--- config.mk ---
export PLATFORM = ihp-sg13g2
export DESIGN_NAME = imm_gen_pipe
export DESIGN_NICKNAME = d
export VERILOG_FILES = /design/src/rtl/imm_gen_pkg.sv /design/src/rtl/imm_decode.sv /design/src/rtl/imm_gen_pipe.sv
export SDC_FILE = /design/constraint.sdc
export NUM_CORES = 1
export LEC_CHECK = 0
export BUFFER_PORTS_ARGS = -buffer_cell sg13g2_buf_2
export CORE_UTILIZATION = 45
export CTS_CLUSTER_SIZE = 8
export DETAILED_ROUTE_END_ITERATION = 10
export HOLD_SLACK_MARGIN = 0.05
export PLACE_DENSITY = 0.68
export SYNTH_ARGS = -nofsm -noshare
export SYNTH_HDL_FRONTEND = slang
export SYNTH_SLANG_ARGS = --single-unit
export TNS_END_PERCENT = 30
--- constraint.sdc ---
create_clock -name clk -period 2.2 [get_ports clk]
set_input_delay 0.33 -clock clk [delete_from_list [all_inputs] [get_ports clk]]
set_output_delay 0.33 -clock clk [all_outputs]
set_load 0.02 [all_outputs]
--- src/rtl/imm_gen_pkg.sv ---
// Shared definitions for the pipelined RISC-V immediate generator.
// Holds the base opcodes that are recognised, the shift funct3 codes,
// the output format encoding, and the per-word decode flags that travel
// down the pipe next to the immediate and the tag.
package imm_gen_pkg;

  localparam logic [6:0] OPC_LOAD      = 7'b0000011;
  localparam logic [6:0] OPC_OP_IMM    = 7'b0010011;
  localparam logic [6:0] OPC_JALR      = 7'b1100111;
  localparam logic [6:0] OPC_SYSTEM    = 7'b1110011;
  localparam logic [6:0] OPC_OP_IMM_32 = 7'b0011011;
  localparam logic [6:0] OPC_STORE     = 7'b0100011;
  localparam logic [6:0] OPC_BRANCH    = 7'b1100011;
  localparam logic [6:0] OPC_LUI       = 7'b0110111;
  localparam logic [6:0] OPC_AUIPC     = 7'b0010111;
  localparam logic [6:0] OPC_JAL       = 7'b1101111;
  localparam logic [6:0] OPC_OP        = 7'b0110011;
  localparam logic [6:0] OPC_OP_32     = 7'b0111011;

  localparam logic [2:0] F3_SLL = 3'b001;
  localparam logic [2:0] F3_SR  = 3'b101;

  typedef enum logic [2:0] {
    FMT_R   = 3'd0,
    FMT_I   = 3'd1,
    FMT_S   = 3'd2,
    FMT_B   = 3'd3,
    FMT_U   = 3'd4,
    FMT_J   = 3'd5,
    FMT_ILL = 3'd7
  } fmt_e;

  // Decode flags carried with every result; the XLEN-wide immediate and
  // the TAG_W-wide tag are added around this in the parametrised top.
  typedef struct packed {
    fmt_e fmt;
    logic shamt;
    logic illegal;
  } dec_info_t;

  // Shift-immediate instructions reuse the I-type slot for a shift amount.
  function automatic logic isShift(input logic [2:0] funct3);
    return (funct3 == F3_SLL) || (funct3 == F3_SR);
  endfunction

endpackage

--- src/rtl/imm_decode.sv ---
// Purely combinational immediate decoder.
// Classifies a 32-bit instruction word by opcode and builds the
// sign-extended (or, for shifts, zero-extended) immediate at XLEN bits.
// Ports:
//   inst_i  32-bit instruction word
//   imm_o   XLEN-bit immediate (zero for R-type and illegal words)
//   info_o  format code, shift-amount flag and illegal flag
module imm_decode
  import imm_gen_pkg::*;
#(
  parameter int XLEN = 32
) (
  input  logic [31:0]     inst_i,
  output logic [XLEN-1:0] imm_o,
  output dec_info_t       info_o
);

  logic [6:0] opc;
  logic [2:0] funct3;

  assign opc    = inst_i[6:0];
  assign funct3 = inst_i[14:12];

  // Start from "illegal, zero immediate" and overwrite for every opcode we
  // know. The *-32 opcodes only exist on RV64, so on RV32 they fall through
  // as illegal. RV64 shifts on OP-IMM take a 6-bit shamt, the *W shifts 5.
  always_comb begin
    imm_o          = '0;
    info_o.fmt     = FMT_ILL;
    info_o.shamt   = 1'b0;
    info_o.illegal = 1'b1;
    case (opc)
      OPC_LOAD, OPC_JALR, OPC_SYSTEM: begin
        info_o.fmt     = FMT_I;
        info_o.illegal = 1'b0;
        imm_o          = XLEN'($signed(inst_i[31:20]));
      end
      OPC_OP_IMM: begin
        info_o.fmt     = FMT_I;
        info_o.illegal = 1'b0;
        if (isShift(funct3)) begin
          info_o.shamt = 1'b1;
          imm_o        = (XLEN == 64) ? XLEN'(inst_i[25:20]) : XLEN'(inst_i[24:20]);
        end else begin
          imm_o = XLEN'($signed(inst_i[31:20]));
        end
      end
      OPC_OP_IMM_32: begin
        if (XLEN == 64) begin
          info_o.fmt     = FMT_I;
          info_o.illegal = 1'b0;
          if (isShift(funct3)) begin
            info_o.shamt = 1'b1;
            imm_o        = XLEN'(inst_i[24:20]);
          end else begin
            imm_o = XLEN'($signed(inst_i[31:20]));
          end
        end
      end
      OPC_STORE: begin
        info_o.fmt     = FMT_S;
        info_o.illegal = 1'b0;
        imm_o          = XLEN'($signed({inst_i[31:25], inst_i[11:7]}));
      end
      OPC_BRANCH: begin
        info_o.fmt     = FMT_B;
        info_o.illegal = 1'b0;
        imm_o = XLEN'($signed({inst_i[31], inst_i[7], inst_i[30:25], inst_i[11:8], 1'b0}));
      end
      OPC_LUI, OPC_AUIPC: begin
        info_o.fmt     = FMT_U;
        info_o.illegal = 1'b0;
        imm_o          = XLEN'($signed({inst_i[31:12], 12'b0}));
      end
      OPC_JAL: begin
        info_o.fmt     = FMT_J;
        info_o.illegal = 1'b0;
        imm_o = XLEN'($signed({inst_i[31], inst_i[19:12], inst_i[20], inst_i[30:21], 1'b0}));
      end
      OPC_OP: begin
        info_o.fmt     = FMT_R;
        info_o.illegal = 1'b0;
      end
      OPC_OP_32: begin
        if (XLEN == 64) begin
          info_o.fmt     = FMT_R;
          info_o.illegal = 1'b0;
        end
      end
      default: begin
      end
    endcase
  end

endmodule

--- src/rtl/imm_gen_pipe.sv ---
// Pipelined immediate generator for the decode stage.
// Decodes each accepted instruction word and presents the immediate,
// format and flags as a registered stream through a two-entry buffer
// (main + skid), so in_ready can be a register and throughput stays at one
// word per cycle. Also counts accepted illegal opcodes, saturating.
// Ports:
//   clk, rst_n          clock, asynchronous active-low reset
//   in_valid/in_ready   input handshake; inst_i word, tag_i sideband tag
//   out_valid/out_ready output handshake
//   imm_o, fmt_o        immediate and format code of the presented result
//   shamt_o, illegal_o  shift-amount and illegal-opcode flags
//   tag_o               tag that entered with the presented word
//   ill_cnt_o, cnt_clr  illegal-opcode counter and its synchronous clear
module imm_gen_pipe
  import imm_gen_pkg::*;
#(
  parameter int XLEN  = 32,
  parameter int TAG_W = 32,
  parameter int CNT_W = 16
) (
  input  logic             clk,
  input  logic             rst_n,
  input  logic             in_valid,
  output logic             in_ready,
  input  logic [31:0]      inst_i,
  input  logic [TAG_W-1:0] tag_i,
  output logic             out_valid,
  input  logic             out_ready,
  output logic [XLEN-1:0]  imm_o,
  output logic [2:0]       fmt_o,
  output logic             shamt_o,
  output logic             illegal_o,
  output logic [TAG_W-1:0] tag_o,
  output logic [CNT_W-1:0] ill_cnt_o,
  input  logic             cnt_clr
);

  typedef struct packed {
    logic [XLEN-1:0]  imm;
    dec_info_t        info;
    logic [TAG_W-1:0] tag;
  } entry_t;

  entry_t          mainEntry_q, mainEntry_d;
  entry_t          skidEntry_q, skidEntry_d;
  entry_t          newEntry;
  logic            mainValid_q, mainValid_d;
  logic            skidValid_q, skidValid_d;
  logic [CNT_W-1:0] illCnt_q, illCnt_d;
  logic [XLEN-1:0] decImm;
  dec_info_t       decInfo;
  logic            accept;
  logic            pop;

  imm_decode #(
    .XLEN(XLEN)
  ) u_decode (
    .inst_i(inst_i),
    .imm_o (decImm),
    .info_o(decInfo)
  );

  assign newEntry = '{imm: decImm, info: decInfo, tag: tag_i};

  assign in_ready = !skidValid_q;
  assign accept   = in_valid && in_ready;
  assign pop      = mainValid_q && out_ready;

  // Buffer steering. A pop first refills main from skid (or empties main);
  // a new word then goes to main if main is free after that, otherwise it
  // parks in skid. When skid is occupied in_ready is low, so a word never
  // arrives while both entries are full.
  always_comb begin
    mainEntry_d = mainEntry_q;
    mainValid_d = mainValid_q;
    skidEntry_d = skidEntry_q;
    skidValid_d = skidValid_q;
    if (pop) begin
      if (skidValid_q) begin
        mainEntry_d = skidEntry_q;
        skidValid_d = 1'b0;
      end else begin
        mainValid_d = 1'b0;
      end
    end
    if (accept) begin
      if (!mainValid_q || (pop && !skidValid_q)) begin
        mainEntry_d = newEntry;
        mainValid_d = 1'b1;
      end else begin
        skidEntry_d = newEntry;
        skidValid_d = 1'b1;
      end
    end
  end

  // Illegal-opcode counter: a clear wins over a same-cycle increment, and
  // the count sticks at all-ones rather than wrapping.
  always_comb begin
    illCnt_d = illCnt_q;
    if (cnt_clr) begin
      illCnt_d = '0;
    end else if (accept && decInfo.illegal && (illCnt_q != {CNT_W{1'b1}})) begin
      illCnt_d = illCnt_q + CNT_W'(1);
    end
  end

  // State registers. Reset discards anything buffered; nothing is replayed.
  always_ff @(posedge clk or negedge rst_n) begin
    if (!rst_n) begin
      mainEntry_q <= '0;
      skidEntry_q <= '0;
      mainValid_q <= 1'b0;
      skidValid_q <= 1'b0;
      illCnt_q    <= '0;
    end else begin
      mainEntry_q <= mainEntry_d;
      skidEntry_q <= skidEntry_d;
      mainValid_q <= mainValid_d;
      skidValid_q <= skidValid_d;
      illCnt_q    <= illCnt_d;
    end
  end

  assign out_valid = mainValid_q;
  assign imm_o     = mainEntry_q.imm;
  assign fmt_o     = mainEntry_q.info.fmt;
  assign shamt_o   = mainEntry_q.info.shamt;
  assign illegal_o = mainEntry_q.info.illegal;
  assign tag_o     = mainEntry_q.tag;
  assign ill_cnt_o = illCnt_q;

endmodule

# --- After elaboration in Yosys (flattened, before gate mapping) ---
# Index checks and enable logic that the tools add are counted.
# Widths: inputs -> output; s select.
totals:
  word_cells: 62
  output_inout_bits: 87
  ff_bits: 156
op_classes:
  n_reduce_logical: 15
  n_mux: 19
  addsub: 1
  bitwise_logic: 1
  eq_ne: 13
ops:
  columns: ["operator", "count"]
  rows:
  - ["$mux 69", 4]
  - ["$pmux 32 s6", 1]
  - ["$mux 16", 2]
  - ["$mux 32", 1]
  - ["$eq 7x7->1 const B", 4]
  - ["$eq 7x6->1 const B", 3]
  - ["$pmux 3 s6", 1]
  - ["$add 16x1->16 const B", 1]
  - ["$ne 16x16->1 const B", 1]
  - ["$eq 7x5->1 const B", 2]
  - ["$mux 1", 10]
  - ["$reduce_or 10->1", 1]
  - ["$eq 7x2->1 const B", 1]
  - ["$logic_and 1x1->1", 5]
  - ["$reduce_or 4->1", 1]
  - ["$eq 3x1->1 const B", 1]
  - ["$eq 3x3->1 const B", 1]
  - ["$reduce_or 3->1", 1]
  - ["$logic_not 1->1", 2]
  - ["$logic_or 1x1->1", 2]
  - ["$reduce_and 2->1", 1]
  - ["$reduce_bool 2->1", 1]
  - ["$reduce_or 2->1", 1]
  - ["$not 1->1", 1]

# --- Logic depth before layout (Yosys ltp) ---
# Gate-level depths: netlist (run 1).
logic_depth:
  word_depth: 7
  depth_mapped: 8

# --- Hierarchy ---
# A second synthesis (run 1) with hierarchy kept.
unflattened:
  cells_unflattened: 683
  hier_area_um2: 13051.9
by_module_without_submodules:
  columns: ["mod", "cells_per_inst", "instances", "seq_area_each_um2", "area_per_inst_um2"]
  rows:
  - ["imm_gen_pipe", 560, 1, 7642.3, 11858.1]
  - ["imm_decode", 123, 1, 0.0, 1193.8]

# --- Worst setup path after synthesis (run 1) ---
# OpenSTA, ideal clock, no wires.
synth_path:
  kind: "input -> register"
  start: "in inst_i[2]"
  end: "reg illCnt_q[12], in the netlist ill_cnt_o[12]"
  path_buffers: 2
  t_arrival_ns: 1.156
  path_slack_ns: 0.922
  stages: 7
  t_required_ns: 2.078
  cell_sequence: "buf_8 nand2b_1 a221oi_1 nor3_2 buf_8 nor3_1 mux2_1"
synth_via:
  elab_chain_len: 6
  elab_cells_between_ends: 15
synth_lines:
  columns: ["item", "line_no", "text"]
  rows:
  - ["start, declared", "imm_gen_pipe.sv:25", "input logic [31:0] inst_i,"]
  - ["$eq 7x2->1, or another cell as far along", "imm_decode.sv:32", "case (opc)"]
  - ["$reduce_or 10->1 (no line) *", null, null]
  - ["$mux 1 *", "imm_decode.sv:32", null]
  - ["$logic_and 1x1->1 * (2 in series)", "imm_gen_pipe.sv:103", "end else if (accept && decInfo.illegal && (illCnt_q != {CNT_W{1'b1}})) begin"]
  - ["$reduce_bool 2->1 (no line) *", null, null]
  - ["end signal, assigned", "imm_gen_pipe.sv:121", "illCnt_q <= illCnt_d;"]
  - ["end, declared", "imm_gen_pipe.sv:49", "logic [CNT_W-1:0] illCnt_q, illCnt_d;"]
# Mark *: on every way between the ends. The rest lies on a longest branch, timed or not.
# A chain may end at the register's enable or synchronous reset.

# --- Final worst setup path (run 1) ---
layout_path:
  start: "reg mainValid_q, in the netlist out_valid"
  end: "reg mainEntry_q (netlist bit imm_o[29])"
layout_via:
  elab_chain_len: 5
  elab_cells_between_ends: 7
layout_lines:
  columns: ["item", "line_no", "text"]
  rows:
  - ["start, declared", "imm_gen_pipe.sv:47", "logic mainValid_q, mainValid_d;"]
  - ["start signal, assigned", "imm_gen_pipe.sv:119", "mainValid_q <= mainValid_d;"]
  - ["$logic_and 1x1->1", "imm_gen_pipe.sv:67", "assign pop = mainValid_q && out_ready;"]
  - ["$logic_and 1x1->1", "imm_gen_pipe.sv:87", "if (!mainValid_q || (pop && !skidValid_q)) begin"]
  - ["$logic_or 1x1->1", "imm_gen_pipe.sv:87", null]
  - ["$mux 69", "imm_gen_pipe.sv:87", null]
  - ["$mux 69 *", "imm_gen_pipe.sv:86", "if (accept) begin"]
  - ["end signal, assigned", "imm_gen_pipe.sv:117", "mainEntry_q <= mainEntry_d;"]
  - ["end, declared", "imm_gen_pipe.sv:44", "entry_t mainEntry_q, mainEntry_d;"]
# Marks and branches as above.

==> flow_summary.html, run 1 <==
<table>
<tr><th>Metric</th><th>Value</th></tr>
<tr><th colspan="2">Placement</th></tr>
<tr><td>Setup slack after placement</td><td>0.550 ns</td></tr>
<tr><td>Placed instance count</td><td>927</td></tr>
<tr><td>Port Buffer Count</td><td>155</td></tr>
<tr><td>Post-DP HPWL</td><td>20900 um</td></tr>
<tr><td>Placed cell area</td><td>15000 um^2</td></tr>
<tr><td>Placer Congestion</td><td>0.516</td></tr>
<tr><th colspan="2">Synthesis</th></tr>
<tr><td>Synthesized netlist net count</td><td>803</td></tr>
<tr><td>Most numerous cell types in the synthesized netlist</td><td>sg13g2_dfrbpq_1 (156), sg13g2_nand2_1 (131), sg13g2_a22oi_1 (74)</td></tr>
<tr><td>Area share of the largest cell type after synthesis</td><td>0.566</td></tr>
<tr><td>Netlist cell types</td><td>32</td></tr>
<tr><td>Count of warnings emitted by yosys</td><td>1</td></tr>
<tr><td>Most numerous cell in the Yosys netlist</td><td>sg13g2_dfrbpq_1</td></tr>
<tr><td>Synthesized area per cell</td><td>18.4 um^2</td></tr>
<tr><td>Top cells by area in the synthesized netlist</td><td>sg13g2_dfrbpq_1 (57%), sg13g2_mux2_1 (9.4%), sg13g2_nand2_1 (7.0%), sg13g2_a22oi_1 (5.9%), sg13g2_o21ai_1 (3.7%)</td></tr>
<tr><td>Seq/Total Area, Yosys</td><td>0.566</td></tr>
<tr><td>Mapped cell area</td><td>13500 um^2</td></tr>
<tr><td>Flip-flop and latch count after synthesis</td><td>156</td></tr>
<tr><td>Number of cells produced by synthesis</td><td>734</td></tr>
<tr><td>Cell accounting for the most synthesized area</td><td>sg13g2_dfrbpq_1</td></tr>
<tr><td>Flip-flop cell with the highest count after synthesis</td><td>sg13g2_dfrbpq_1</td></tr>
<tr><th colspan="2">Floorplanning</th></tr>
<tr><td>Die extent in x</td><td>208 um</td></tr>
<tr><td>Effective utilization at floorplan</td><td>0.459</td></tr>
<tr><td>Floorplan die area</td><td>43300 um^2</td></tr>
<tr><td>Ports placed on the boundary</td><td>156</td></tr>
<tr><td>Die boundary height</td><td>208 um</td></tr>
<tr><td>Floorplan row count</td><td>45</td></tr>
<tr><td>Core footprint</td><td>29400 um^2</td></tr>
<tr><td># Taps</td><td>0</td></tr>
<tr><th colspan="2">Layout</th></tr>
<tr><td>Diodes inserted</td><td>0</td></tr>
<tr><td>Cell area after layout</td><td>16600 um^2</td></tr>
<tr><td>Post-Layout Cell Count</td><td>980</td></tr>
<tr><td>Number of nets in the layout</td><td>1047</td></tr>
<tr><td>Final core utilization</td><td>0.563</td></tr>
<tr><td>Fraction of layout cells with a size suffix above 1</td><td>0.226</td></tr>
<tr><td>Area growth from synthesis to final layout</td><td>22.7%</td></tr>
<tr><th colspan="2">Route</th></tr>
<tr><td>Drt total wl</td><td>27300 um</td></tr>
<tr><td>Detailed-routing wirelength on Metal2</td><td>14700 um</td></tr>
<tr><td>DRC violations left</td><td>0</td></tr>
<tr><td>Amount of wire on Metal3 after detailed routing</td><td>12200 um</td></tr>
<tr><td>Number of violations reported at the end of detailed-routing iteration 0</td><td>336</td></tr>
<tr><td>Drt first pass iters</td><td>4</td></tr>
<tr><td>Detail-routed net length per standard cell</td><td>27.9 um</td></tr>
<tr><td>Total via count after detailed routing</td><td>6021</td></tr>
<tr><td>Via count normalized by instance count</td><td>6.14</td></tr>
<tr><td>Post-route antenna net violation count</td><td>0</td></tr>
<tr><td>Sum of Metal4 wire segment lengths after detailed routing</td><td>363 um</td></tr>
<tr><th colspan="2">Power and ir drop</th></tr>
<tr><td>Leak</td><td>919 nW</td></tr>
<tr><td>Net switching component of the power</td><td>2.55 mW</td></tr>
<tr><td>Post-route total power</td><td>11.0 mW</td></tr>
<tr><td>Worst supply voltage drop on vdd</td><td>20800 uV</td></tr>
<tr><td>Portion of total power attributed to combinational logic</td><td>0.207</td></tr>
<tr><td>Internal cell power</td><td>8.48 mW</td></tr>
<tr><td>Switching share of total power</td><td>0.231</td></tr>
<tr><td>Clk pwr share</td><td>0.281</td></tr>
<tr><td>Power density cells</td><td>666 nW/um^2</td></tr>
<tr><td>Part of the power in registers</td><td>0.512</td></tr>
<tr><th colspan="2">Global routing</th></tr>
<tr><td>First-pass GRT wire length</td><td>41900 um</td></tr>
<tr><td>Total global routing overflow</td><td>0</td></tr>
<tr><td>Pin count of the biggest net entering global routing</td><td>17</td></tr>
<tr><td>Via count of the first global-routing pass</td><td>6375</td></tr>
<tr><td>Tot GR Track Use</td><td>0.0834</td></tr>
<tr><td>Number of antenna violations at the first check in global routing</td><td>0</td></tr>
<tr><th colspan="2">Setup path</th></tr>
<tr><td>Required @ worst endpoint</td><td>2.45 ns</td></tr>
<tr><td>Register-to-register setup slack</td><td>0.70 ns</td></tr>
<tr><td>Critical path endpoint category</td><td>register</td></tr>
<tr><td>Worst reg2reg path depth</td><td>7</td></tr>
<tr><td>Critical path class</td><td>register to register</td></tr>
<tr><td>Worst R2R End</td><td>imm_o[29]$_DFF_PN0_</td></tr>
<tr><td>Kind of start point of the critical path</td><td>register</td></tr>
<tr><td>Maximum fanout along the worst path</td><td>8</td></tr>
<tr><td>Arr. time, crit path</td><td>1.74 ns</td></tr>
<tr><td>R2R Path Start</td><td>out_valid$_DFF_PN0_</td></tr>
<tr><th colspan="2">Clock tree</th></tr>
<tr><td>Clock tree from TritonCTS</td><td>built</td></tr>
<tr><td>Post-CTS Hold Fix Bufs</td><td>0</td></tr>
<tr><td>Register clock-pin slew on the reported worst setup and hold paths</td><td>0.03 ns</td></tr>
<tr><td>Clock latency at the later pin of the worst-skew pair</td><td>0.37 ns</td></tr>
<tr><td>Sink Count</td><td>156</td></tr>
<tr><td>H-tree depth</td><td>5</td></tr>
<tr><td>Clock root buffer</td><td>sg13g2_buf_8</td></tr>
<tr><td>Number of resized instances in the post-cts repair step</td><td>0</td></tr>
<tr><td>Number of setup buffers added after CTS</td><td>0</td></tr>
<tr><td>Clock buffers created by TritonCTS</td><td>49</td></tr>
<tr><td>Maximum root-to-sink buffer count</td><td>3</td></tr>
<tr><th colspan="2">STA</th></tr>
<tr><td>Number of max-fanout violations in the final report</td><td>1</td></tr>
<tr><td>Final Slew Violations</td><td>0</td></tr>
<tr><td>Smallest setup slack after layout</td><td>0.702 ns</td></tr>
<tr><td>Clock skew</td><td>0.0110 ns</td></tr>
<tr><td>Hold_ws</td><td>0.133 ns</td></tr>
<tr><td>Minimum clock period</td><td>1.50 ns</td></tr>
<tr><td>Final Hold Violating Endpoints</td><td>0</td></tr>
<tr><td>Final worst-path cycle share</td><td>0.681</td></tr>
<tr><td>Maximum operating frequency</td><td>667 MHz</td></tr>
<tr><td>Endpoints failing setup</td><td>0</td></tr>
<tr><td>Sum of negative setup slack</td><td>0 ns</td></tr>
<tr><td>Max-Slew Margin vs Limit</td><td>0.808</td></tr>
<tr><td>Worst-margin pin slew</td><td>0.482 ns</td></tr>
<tr><td>RSZ-0062 raised after global routing</td><td>no</td></tr>
<tr><th colspan="2">Min path</th></tr>
<tr><td>Hold Path End</td><td>ill_cnt_o[4]$_DFFE_PN0P_</td></tr>
<tr><td>Hold path cells</td><td>2</td></tr>
<tr><td>Worst Hold Class</td><td>primary input to register</td></tr>
<tr><td>Hold path startpoint</td><td>cnt_clr</td></tr>
<tr><th colspan="2">Run status</th></tr>
<tr><td>Failing checks</td><td>fanout limit</td></tr>
<tr><td>Status</td><td>finished with violations</td></tr>
<tr><th colspan="2">Job</th></tr>
<tr><td>Max-cap violations</td><td>0</td></tr>
</table>
-- logic make-up after synthesis --
kind of cell           count (synthesis)  share of synthesized area
buffers and inverters                 93                     0.0571
flip-flops                           156                      0.566
multiplexers                          70                     0.0941
AO/OA/AOI/OAI                        177                      0.131
AND/OR/NAND/NOR                      238                      0.152
-- routing by layer --
metal / global-route usage / share of wire
Metal2: 0.207 / 0.54
Metal4: 0 / 0.013
Metal3: 0.134 / 0.45
Metal5: 0 / 0.00022
-- power by group through the flow --
stage	Sequential [mW]	Combinational, mW	Clock (mW)
2_1_floorplan	5.90	1.19	0
3_3_place_gp	5.65	2.26	0
4_1_cts	5.65	2.31	3.14
5_1_grt	5.72	2.53	3.28
3_5_place_dp	5.68	2.29	0
6_report	5.64	2.28	3.10
-- area by class of cell --
class                   count  area (um^2)
inverters                  35          191
clock inverters             4         21.8
clock buffers              49         1500
multi-input cells         485         5090
fillers                  1573        12800
flip-flops and latches    156         7640
repair buffers            251         2120
-- how the worst max path moves through the flow --
stage,startpoint,end,cells past startpoint
floorplan,inst_i[2],ill_cnt_o[12]$_DFFE_PN0P_,7
global placement,inst_i[3],ill_cnt_o[3]$_DFFE_PN0P_,8
detailed placement,inst_i[3],ill_cnt_o[8]$_DFFE_PN0P_,8
CTS,out_valid$_DFF_PN0_,imm_o[29]$_DFF_PN0_,7
global route,out_valid$_DFF_PN0_,skidEntry_q[54]$_DFFE_PN0P_,7
finish,out_valid$_DFF_PN0_,imm_o[29]$_DFF_PN0_,7
-- worst max-delay path: stages, from the launching register on --
cell	delay [ns]
sg13g2_dfrbpq_1	0.26
sg13g2_and3_1	0.28
sg13g2_buf_1	0.19
sg13g2_buf_1	0.19
sg13g2_buf_1	0.21
sg13g2_nand2_1	0.10
sg13g2_o21ai_1	0.06
sg13g2_a22oi_1	0.09
-- state kept, by name, summed over array words and instances, names as in the netlist --
register and flops:
fmt_o 3, ill_cnt_o 16, tag_o 32, imm_o 32, skidEntry_q 69, shamt_o 1, skidValid_q 1, out_valid 1
illegal_o 1
-- layout by cell type (no fill, tap or decap), types with 2 or more instances in the layout --
cell / n
sg13g2_dfrbpq_1: 156
sg13g2_buf_2: 159
sg13g2_a21oi_1: 43
sg13g2_and4_1: 3
sg13g2_nor2b_1: 15
sg13g2_nor3_1: 9
sg13g2_nand2_1: 131
sg13g2_o21ai_1: 55
sg13g2_buf_8: 33
sg13g2_nand2b_1: 11
sg13g2_buf_1: 91
sg13g2_nand3_1: 7
sg13g2_nor4_1: 4
sg13g2_a221oi_1: 5
sg13g2_buf_16: 16
sg13g2_nor2_1: 21
sg13g2_a22oi_1: 74
sg13g2_nor4_2: 4
sg13g2_inv_1: 39
sg13g2_or3_1: 5
sg13g2_mux2_1: 70
sg13g2_nor3_2: 2
sg13g2_nor2_2: 3
sg13g2_nand3b_1: 3
sg13g2_or2_1: 3
sg13g2_and3_1: 4
sg13g2_and2_1: 5
sg13g2_nand4_1: 4
No activity file was read; power rests on OpenSTA's default activity.
==> run 2: changes to the inputs <==
clock period = 1.45 ns   (was 2.2 ns; I/O delays follow)
==> flow_summary.html, run 2 (synthesis results as in run 1) <==
<table>
<tr><th>Metric</th><th>Value</th></tr>
<tr><th colspan="2">Layout</th></tr>
<tr><td>Area of the multi-input gates</td><td>5090 um^2 (unchanged)</td></tr>
<tr><td>Number of flip-flops in the largest register</td><td>69 (unchanged)</td></tr>
<tr><td>Sequential cell area</td><td>7640 um^2 (unchanged)</td></tr>
<tr><td>Most used cells in the layout excluding fill and tap cells</td><td>sg13g2_buf_2 (175), sg13g2_dfrbpq_1 (156), sg13g2_nand2_1 (131), sg13g2_buf_1 (91), sg13g2_a22oi_1 (74)</td></tr>
<tr><td>Area growth from synthesis to final layout</td><td>31.2%</td></tr>
<tr><td>Fraction of layout cells with a size suffix above 1</td><td>0.236 (+0.0110)</td></tr>
<tr><td>Fill cells</td><td>1508 (-4.1%)</td></tr>
<tr><td>Cell area after layout</td><td>17700 um^2 (+7.0%)</td></tr>
<tr><td>Reg with most FFs</td><td>skidEntry_q</td></tr>
<tr><td>Number of nets in the layout</td><td>1120 (+7.0%)</td></tr>
<tr><td>Commonest non-fill, non-tap cell in the layout</td><td>sg13g2_buf_2</td></tr>
<tr><td>Diodes inserted</td><td>0 (unchanged)</td></tr>
<tr><th colspan="2">Power and ir drop</th></tr>
<tr><td>Post-route total power</td><td>17.0 mW (+55%)</td></tr>
<tr><td>Power density cells</td><td>962 nW/um^2 (+44%)</td></tr>
<tr><td>Leak</td><td>869 nW (-5.4%)</td></tr>
<tr><td>Worst supply voltage drop on vdd</td><td>10400 uV (-50%)</td></tr>
<tr><th colspan="2">Global routing</th></tr>
<tr><td>Via count of the first global-routing pass</td><td>6572 (+3.1%)</td></tr>
<tr><td>Grt Metal2 use</td><td>0.221 (+0.0139)</td></tr>
<tr><td>First-pass GRT wire length</td><td>44300 um (+5.6%)</td></tr>
<tr><td>Pin count of the biggest net entering global routing</td><td>17 (unchanged)</td></tr>
<tr><td>Number of antenna violations at the first check in global routing</td><td>0 (unchanged)</td></tr>
<tr><td>Total global routing overflow</td><td>0 (unchanged)</td></tr>
<tr><td>Tot GR Track Use</td><td>0.0882 (+0.00483)</td></tr>
<tr><td>GRT Metal4 Usage</td><td>0 (unchanged)</td></tr>
<tr><td>Layer carrying the most global-route usage</td><td>Metal2</td></tr>
<tr><td>Global routing usage on Metal3</td><td>0.140 (+0.00620)</td></tr>
<tr><th colspan="2">Setup path</th></tr>
<tr><td>Crit-path slowest cell</td><td>sg13g2_dlygate4sd3_1</td></tr>
<tr><td>Kind of cell adding the most delay to the critical path</td><td>buffers and inverters</td></tr>
<tr><td>Arr. time, crit path</td><td>1.54 ns (-0.20 ns)</td></tr>
<tr><td>Critical path class</td><td>primary input to register</td></tr>
<tr><td>Number of buffers and inverters on the critical path</td><td>4 (+1)</td></tr>
<tr><td>Required @ worst endpoint</td><td>1.68 ns (-0.77 ns)</td></tr>
<tr><td>Max incr delay on CP</td><td>0.35 ns (+0.07 ns)</td></tr>
<tr><td>Cell breakdown of the critical path</td><td>dlygate4sd3_1, buf_2, nor2b_1, o21ai_1, a221oi_1, buf_1, nand2b_2, buf_8, a22oi_1</td></tr>
<tr><td>Kind of start point of the critical path</td><td>primary input</td></tr>
<tr><td>Maximum fanout along the worst path</td><td>7 (-1)</td></tr>
<tr><td>Critical path endpoint category</td><td>register</td></tr>
<tr><th colspan="2">Clock tree</th></tr>
<tr><td>H-tree depth</td><td>5 (unchanged)</td></tr>
<tr><td>Clock root buffer</td><td>sg13g2_buf_8</td></tr>
<tr><td>Sink Count</td><td>156 (unchanged)</td></tr>
<tr><td>Maximum root-to-sink buffer count</td><td>3 (unchanged)</td></tr>
<tr><td>Clock buffers created by TritonCTS</td><td>49 (unchanged)</td></tr>
<tr><td>Number of resized instances in the post-cts repair step</td><td>0 (unchanged)</td></tr>
<tr><td>Number of setup buffers added after CTS</td><td>0 (unchanged)</td></tr>
<tr><td>Clock tree from TritonCTS</td><td>built</td></tr>
<tr><td>Post-CTS Hold Fix Bufs</td><td>39 (+39)</td></tr>
<tr><td>Register clock-pin slew on the reported worst setup and hold paths</td><td>0.03 ns (about the same)</td></tr>
<tr><td>Clock latency at the later pin of the worst-skew pair</td><td>0.37 ns (about the same)</td></tr>
<tr><th colspan="2">Floorplanning</th></tr>
<tr><td>Ports placed on the boundary</td><td>156 (unchanged)</td></tr>
<tr><td>Die boundary height</td><td>208 um (unchanged)</td></tr>
<tr><td>Die extent in x</td><td>208 um (unchanged)</td></tr>
<tr><td>Floorplan die area</td><td>43300 um^2 (unchanged)</td></tr>
<tr><td>Core footprint</td><td>29400 um^2 (unchanged)</td></tr>
<tr><td>Floorplan row count</td><td>45 (unchanged)</td></tr>
<tr><td># Taps</td><td>0 (unchanged)</td></tr>
<tr><td>Effective utilization at floorplan</td><td>0.459 (unchanged)</td></tr>
<tr><th colspan="2">Route</th></tr>
<tr><td>Via count normalized by instance count</td><td>6.00 (-2.3%)</td></tr>
<tr><td>Total via count after detailed routing</td><td>6322 (+5.0%)</td></tr>
<tr><td>Number of violations reported at the end of detailed-routing iteration 0</td><td>236 (-30%)</td></tr>
<tr><td>Drt total wl</td><td>28800 um (+5.6%)</td></tr>
<tr><td>Detail-routed net length per standard cell</td><td>27.4 um (-1.7%)</td></tr>
<tr><td>Post-route antenna net violation count</td><td>0 (unchanged)</td></tr>
<tr><td>DRC violations left</td><td>0 (unchanged)</td></tr>
<tr><td>Drt first pass iters</td><td>4 (unchanged)</td></tr>
<tr><th colspan="2">Placement</th></tr>
<tr><td>Placer Congestion</td><td>0.525 (+1.9%)</td></tr>
<tr><td>Setup slack after placement</td><td>0.0439 ns (-0.506 ns)</td></tr>
<tr><td>Placed cell area</td><td>15500 um^2 (+2.8%)</td></tr>
<tr><td>Port Buffer Count</td><td>155 (unchanged)</td></tr>
<tr><td>Post-DP HPWL</td><td>21500 um (+2.6%)</td></tr>
<tr><th colspan="2">Run status</th></tr>
<tr><td>Failing checks</td><td>fanout limit</td></tr>
<tr><td>Status</td><td>finished with violations</td></tr>
<tr><th colspan="2">STA</th></tr>
<tr><td>Sum of negative setup slack</td><td>0 ns (unchanged)</td></tr>
<tr><td>Maximum operating frequency</td><td>763 MHz</td></tr>
<tr><td>Endpoints failing setup</td><td>0 (unchanged)</td></tr>
<tr><td>Worst-margin pin slew</td><td>0.366 ns (-0.116 ns)</td></tr>
<tr><td>RSZ-0062 raised after global routing</td><td>no</td></tr>
<tr><td>Number of max-fanout violations in the final report</td><td>1 (unchanged)</td></tr>
<tr><td>Hold_ws</td><td>0.0657 ns (-0.0671 ns)</td></tr>
<tr><td>Smallest setup slack after layout</td><td>0.139 ns (-0.563 ns)</td></tr>
<tr><td>Minimum clock period</td><td>1.31 ns</td></tr>
<tr><td>Clock skew</td><td>0.0108 ns (-0.000166 ns)</td></tr>
<tr><td>Final Slew Violations</td><td>0 (unchanged)</td></tr>
<tr><td>Max-Slew Margin vs Limit</td><td>0.854 (+0.0464)</td></tr>
<tr><td>Final Hold Violating Endpoints</td><td>0 (unchanged)</td></tr>
<tr><td>Final worst-path cycle share</td><td>0.904</td></tr>
<tr><th colspan="2">Min path</th></tr>
<tr><td>Worst Hold Class</td><td>primary input to register</td></tr>
<tr><th colspan="2">Job</th></tr>
<tr><td>Max-cap violations</td><td>0 (unchanged)</td></tr>
</table>
-- run 2: layout make-up --
class,count,share of cell area
sequential,156,0.431
multi-input combinational,485,0.287
clock buffer,49,0.0849
timing repair buffer,324,0.185
inverter,35,0.0108
clock inverter,4,0.00123
-- run 2: worst paths after layout --
kind	start	to	slack, ns	depth (start not counted)
min in group asynchronous	rst_n	imm_o[25]$_DFF_PN0_	0.23	2
worst min register to register	skidEntry_q[44]$_DFFE_PN0P_	skidEntry_q[44]$_DFFE_PN0P_	0.28	2
worst min-delay path	tag_i[29]	skidEntry_q[29]$_DFFE_PN0P_	0.07	2
max in group asynchronous	rst_n	skidEntry_q[25]$_DFFE_PN0P_	0.77	3
worst max-delay path	inst_i[12]	imm_o[20]$_DFF_PN0_	0.14	9
worst max register to register	skidValid_q$_DFF_PN0_	skidEntry_q[21]$_DFFE_PN0P_	0.17	6
-- run 2: power by group --
part	switching, mW	internal, mW	total [mW]
logic	2.01	1.73	3.74
registers	0.511	8.07	8.58
clock network	1.44	3.28	4.72
-- run 2: metal layers --
layer,part of all wire,vias up,wire length [um]
Metal1,-,3329,-
Metal4,0.014,0,395
Metal5,0,-,0
Metal2,0.54,2918,15600
Metal3,0.45,75,12800
-- run 2: metrics by stage --
| step | utilization | cells |
|---|---|---|
| global route | 0.603 | 1053 |
| global placement | 0.526 | 955 |
| detailed placement | 0.526 | 955 |
| CTS | 0.599 | 1047 |
| floorplan | - | 734 |
| finish | 0.603 | 1053 |
==> run 3: changes to the inputs <==
ABC_AREA = 1   (was default)
PLACE_DENSITY = 0.69   (was 0.68)
==> flow_summary.html, run 3 <==
<table>
<tr><th>Metric</th><th>Value</th></tr>
<tr><th colspan="2">Run status</th></tr>
<tr><td>Failing checks</td><td>fanout limit, setup timing</td></tr>
<tr><td>Status</td><td>finished with violations</td></tr>
<tr><th colspan="2">Setup path</th></tr>
<tr><td>Crit-path slowest cell</td><td>sg13g2_dfrbpq_2</td></tr>
<tr><td>Kind of start point of the critical path</td><td>register</td></tr>
<tr><td>Cell breakdown of the critical path</td><td>inv_1, nor3_2, nand4_1, buf_1, buf_1, buf_1, buf_1, buf_1, buf_1, buf_1, buf_1, buf_1, nor2_2, nor2_1, nor3_2, nand2_2, nand2_2</td></tr>
<tr><td>Critical path endpoint category</td><td>register</td></tr>
<tr><td>Arr. time, crit path</td><td>1.82 ns (+0.28 ns)</td></tr>
<tr><td>Kind of cell adding the most delay to the critical path</td><td>buffers and inverters</td></tr>
<tr><td>Most Frequent Cell on Critical Path</td><td>sg13g2_buf_1</td></tr>
<tr><td>Register-to-register setup slack</td><td>-0.13 ns (-0.30 ns)</td></tr>
<tr><td>Max incr delay on CP</td><td>0.18 ns (-0.17 ns)</td></tr>
<tr><td>R2R Path Start</td><td>ill_cnt_o[2]$_DFFE_PN0P_</td></tr>
<tr><td>Required @ worst endpoint</td><td>1.70 ns (+0.02 ns)</td></tr>
<tr><td>Number of buffers and inverters on the critical path</td><td>10 (+6)</td></tr>
<tr><td>Critical path class</td><td>register to register</td></tr>
<tr><td>Worst reg2reg path depth</td><td>17 (+11)</td></tr>
<tr><td>Maximum fanout along the worst path</td><td>2 (-5)</td></tr>
<tr><td>Worst R2R End</td><td>ill_cnt_o[8]$_DFFE_PN0P_</td></tr>
<tr><td>Worst setup startpoint</td><td>ill_cnt_o[2]$_DFFE_PN0P_</td></tr>
<tr><th colspan="2">STA</th></tr>
<tr><td>Smallest setup slack after layout</td><td>-0.126 ns (-0.265 ns)</td></tr>
<tr><td>Final Slew Violations</td><td>0 (unchanged)</td></tr>
<tr><td>Worst-margin pin slew</td><td>0.235 ns (-0.130 ns)</td></tr>
<tr><td>Endpoints failing setup</td><td>15 (+15)</td></tr>
<tr><td>RSZ-0062 raised after global routing</td><td>yes</td></tr>
<tr><td>Maximum operating frequency</td><td>635 MHz (-17%)</td></tr>
<tr><td>Minimum clock period</td><td>1.58 ns (+0.265 ns)</td></tr>
<tr><td>Final Hold Violating Endpoints</td><td>0 (unchanged)</td></tr>
<tr><td>Clock skew</td><td>0.00646 ns (-0.00436 ns)</td></tr>
<tr><td>Max-Slew Margin vs Limit</td><td>0.906 (+0.0520)</td></tr>
<tr><td>Final worst-path cycle share</td><td>1.09 (+0.183)</td></tr>
<tr><td>Number of max-fanout violations in the final report</td><td>1 (unchanged)</td></tr>
<tr><th colspan="2">Global routing</th></tr>
<tr><td>Total global routing overflow</td><td>0 (unchanged)</td></tr>
<tr><td>Global routing usage on Metal3</td><td>0.146 (+0.00605)</td></tr>
<tr><td>Tot GR Track Use</td><td>0.0898 (+0.00155)</td></tr>
<tr><td>Pin count of the biggest net entering global routing</td><td>17 (unchanged)</td></tr>
<tr><td>Via count of the first global-routing pass</td><td>6498 (-1.1%)</td></tr>
<tr><td>First-pass GRT wire length</td><td>42900 um (-3.1%)</td></tr>
<tr><td>Number of antenna violations at the first check in global routing</td><td>0 (unchanged)</td></tr>
<tr><td>Grt Metal2 use</td><td>0.221 (-0.000705)</td></tr>
<tr><td>Layer carrying the most global-route usage</td><td>Metal2</td></tr>
<tr><td>GRT Metal4 Usage</td><td>0.000755 (+0.000755)</td></tr>
<tr><th colspan="2">Layout</th></tr>
<tr><td>Fill cells</td><td>1395 (-7.5%)</td></tr>
<tr><td>Commonest non-fill, non-tap cell in the layout</td><td>sg13g2_buf_2</td></tr>
<tr><td>Number of flip-flops in the largest register</td><td>69 (unchanged)</td></tr>
<tr><td>Reg with most FFs</td><td>skidEntry_q</td></tr>
<tr><td>Number of nets in the layout</td><td>1139 (+1.7%)</td></tr>
<tr><td>Diodes inserted</td><td>0 (unchanged)</td></tr>
<tr><td>Area growth from synthesis to final layout</td><td>35.2%</td></tr>
<tr><td>Fraction of layout cells with a size suffix above 1</td><td>0.247 (+0.0105)</td></tr>
<tr><td>Most used cells in the layout excluding fill and tap cells</td><td>sg13g2_buf_2 (170), sg13g2_dfrbpq_1 (152), sg13g2_buf_1 (122), sg13g2_inv_1 (108), sg13g2_o21ai_1 (84)</td></tr>
<tr><th colspan="2">Clock tree</th></tr>
<tr><td>Register clock-pin slew on the reported worst setup and hold paths</td><td>0.03 ns (about the same)</td></tr>
<tr><td>H-tree depth</td><td>5 (unchanged)</td></tr>
<tr><td>Maximum root-to-sink buffer count</td><td>3 (unchanged)</td></tr>
<tr><td>Clock buffers created by TritonCTS</td><td>49 (unchanged)</td></tr>
<tr><td>Sink Count</td><td>156 (unchanged)</td></tr>
<tr><td>Clock root buffer</td><td>sg13g2_buf_8</td></tr>
<tr><td>Clock latency at the later pin of the worst-skew pair</td><td>0.37 ns (about the same)</td></tr>
<tr><td>Clock tree from TritonCTS</td><td>built</td></tr>
<tr><th colspan="2">Synthesis</th></tr>
<tr><td>Flip-flop and latch count after synthesis</td><td>156 (unchanged)</td></tr>
<tr><td>Count of warnings emitted by yosys</td><td>1 (unchanged)</td></tr>
<tr><td>Netlist cell types</td><td>20 (-38%)</td></tr>
<tr><td>Number of cells produced by synthesis</td><td>723 (-1.5%)</td></tr>
<tr><td>Mapped cell area</td><td>12700 um^2 (-5.7%)</td></tr>
<tr><td>Synthesized area per cell</td><td>17.6 um^2 (-4.2%)</td></tr>
<tr><td>Most numerous cell in the Yosys netlist</td><td>sg13g2_dfrbpq_1</td></tr>
<tr><td>Synthesized netlist net count</td><td>792 (-1.4%)</td></tr>
<tr><td>Top cells by area in the synthesized netlist</td><td>sg13g2_dfrbpq_1 (60%), sg13g2_mux2_1 (6.3%), sg13g2_o21ai_1 (6.0%), sg13g2_a22oi_1 (5.6%), sg13g2_inv_1 (4.4%)</td></tr>
<tr><td>Area share of the largest cell type after synthesis</td><td>0.600 (+0.0340)</td></tr>
<tr><td>Seq/Total Area, Yosys</td><td>0.600 (+0.0340)</td></tr>
<tr><td>Cell accounting for the most synthesized area</td><td>sg13g2_dfrbpq_1</td></tr>
<tr><td>Flip-flop cell with the highest count after synthesis</td><td>sg13g2_dfrbpq_1</td></tr>
<tr><td>Most numerous cell types in the synthesized netlist</td><td>sg13g2_dfrbpq_1 (156), sg13g2_inv_1 (104), sg13g2_o21ai_1 (84)</td></tr>
<tr><th colspan="2">Floorplanning</th></tr>
<tr><td>Core footprint</td><td>27900 um^2 (-5.2%)</td></tr>
<tr><td>Effective utilization at floorplan</td><td>0.457 (-0.00217)</td></tr>
<tr><td>Die extent in x</td><td>203 um (-2.4%)</td></tr>
<tr><td>Die boundary height</td><td>203 um (-2.4%)</td></tr>
<tr><td>Floorplan die area</td><td>41300 um^2 (-4.7%)</td></tr>
<tr><td># Taps</td><td>0 (unchanged)</td></tr>
<tr><td>Floorplan row count</td><td>44 (-2.2%)</td></tr>
<tr><td>Ports placed on the boundary</td><td>156 (unchanged)</td></tr>
<tr><th colspan="2">Placement</th></tr>
<tr><td>Port Buffer Count</td><td>155 (unchanged)</td></tr>
<tr><td>Placer Congestion</td><td>0.545 (+3.9%)</td></tr>
<tr><td>Setup slack after placement</td><td>-0.183 ns (-0.227 ns)</td></tr>
<tr><td>Post-DP HPWL</td><td>20500 um (-4.3%)</td></tr>
<tr><th colspan="2">Min path</th></tr>
<tr><td>Hold path cells</td><td>3 (+1)</td></tr>
<tr><td>Hold Path End</td><td>tag_o[26]$_DFF_PN0_</td></tr>
<tr><td>Hold path startpoint</td><td>tag_i[26]</td></tr>
<tr><td>Worst Hold Class</td><td>primary input to register</td></tr>
<tr><th colspan="2">Route</th></tr>
<tr><td>Drt first pass iters</td><td>4 (unchanged)</td></tr>
<tr><td>Post-route antenna net violation count</td><td>0 (unchanged)</td></tr>
<tr><td>Via count normalized by instance count</td><td>5.76 (-4.1%)</td></tr>
<tr><td>Drt total wl</td><td>27700 um (-3.8%)</td></tr>
<tr><td>DRC violations left</td><td>0 (unchanged)</td></tr>
<tr><td>Number of violations reported at the end of detailed-routing iteration 0</td><td>338 (+43%)</td></tr>
<tr><td>Detail-routed net length per standard cell</td><td>25.9 um (-5.6%)</td></tr>
<tr><td>Total via count after detailed routing</td><td>6177 (-2.3%)</td></tr>
<tr><th colspan="2">Power and ir drop</th></tr>
<tr><td>Post-route total power</td><td>16.7 mW (-1.9%)</td></tr>
<tr><td>Power density cells</td><td>971 nW/um^2 (+0.91%)</td></tr>
<tr><td>Leak</td><td>802 nW (-7.8%)</td></tr>
<tr><td>Worst supply voltage drop on vdd</td><td>10200 uV (-1.6%)</td></tr>
<tr><th colspan="2">Job</th></tr>
<tr><td>Max-cap violations</td><td>0 (unchanged)</td></tr>
</table>
## run 3: cell count changes in the layout (fill, tap and decap cells not counted), sizes merged, moves of 9 or more
| cell | delta |
|---|---|
| inv | +69 |
| nand2 | -46 |
| nor2 | +31 |
| o21ai | +29 |
| mux2 | -26 |
| buf | +25 |
| nand3 | +21 |
| a21oi | -16 |
| nand2b | -12 |
| dlygate4sd3 | -10 |
| nor2b | -10 |
| nor3 | +9 |
## run 3: timing repair
| item | 4_1_cts | 5_1_grt |
|---|---|---|
| setup buffers | 11 | 1 |
| endpoints found under the hold margin | 56 | 2 |
| resized for setup | 2 | 4 |
| hold buffers | 34 | 1 |
| setup endpoints to repair | 16 | 20 |
| pin swaps | 3 | 1 |
## run 3: cells by family (layout without fill, tap and decap cells)
| group | Yosys count | count (layout) | share of synthesized area |
|---|---|---|---|
| AND/OR/NAND/NOR | 199 | 199 | 0.131 |
| AO/OA/AOI/OAI | 178 | 178 | 0.136 |
| buffers and inverters | 146 | 496 | 0.0703 |
| flip-flops | 156 | 156 | 0.600 |
| multiplexers | 44 | 44 | 0.0627 |
## run 3: worst max-delay path by stage
stage | end | slack, ns | cells past startpoint
5_1_grt | ill_cnt_o[2]$_DFFE_PN0P_ | -0.27 | 12
4_1_cts | ill_cnt_o[8]$_DFFE_PN0P_ | -0.1 | 12
2_1_floorplan | ill_cnt_o[14]$_DFFE_PN0P_ | -0.21 | 12
3_3_place_gp | ill_cnt_o[12]$_DFFE_PN0P_ | -0.10 | 17
3_5_place_dp | ill_cnt_o[8]$_DFFE_PN0P_ | -0.18 | 17
6_report | ill_cnt_o[8]$_DFFE_PN0P_ | -0.13 | 17
## run 3: where the power goes
part           internal, mW  switching (mW)
Clock                  3.28            1.45
Sequential             8.03           0.506
Combinational          1.52            1.92
Total                  12.8            3.88
## run 3: stage by stage
stage	util	std cells	area (um^2)	setup TNS, ns	hold slack [ns]
global placement	0.538	972	15000	-1.37	0.285
CTS	0.616	1071	17200	-1.26	0.0507
detailed placement	0.538	972	15000	-2.88	0.289
finish	0.618	1073	17200	-0.960	0.0705
floorplan	-	723	12700	-2.73	0.269
global route	0.618	1073	17200	-3.82	0.0514
## run 3: layout make-up
cell class	instances	area, um^2	share of cell area
Clock inverter	4	21.8	0.00126
Timing Repair Buffer	338	3240	0.188
Sequential cell	156	7650	0.444
Multi-Input combinational cell	421	4230	0.246
Inverter	104	566	0.0329
Clock buffer	50	1510	0.0878
## run 3: worst min-delay path, stage by stage
cell,delay [ns]
sg13g2_buf_2,0.06
sg13g2_a22oi_1,0.06
sg13g2_o21ai_1,0.04
## run 3: routing by layer
metal | wire length, um | up-vias | share of wire
Metal1 | - | 3263 | -
Metal2 | 14800 | 2813 | 0.53
Metal3 | 12500 | 99 | 0.45
Metal4 | 427 | 2 | 0.015
Metal5 | 7 | - | 0.00025
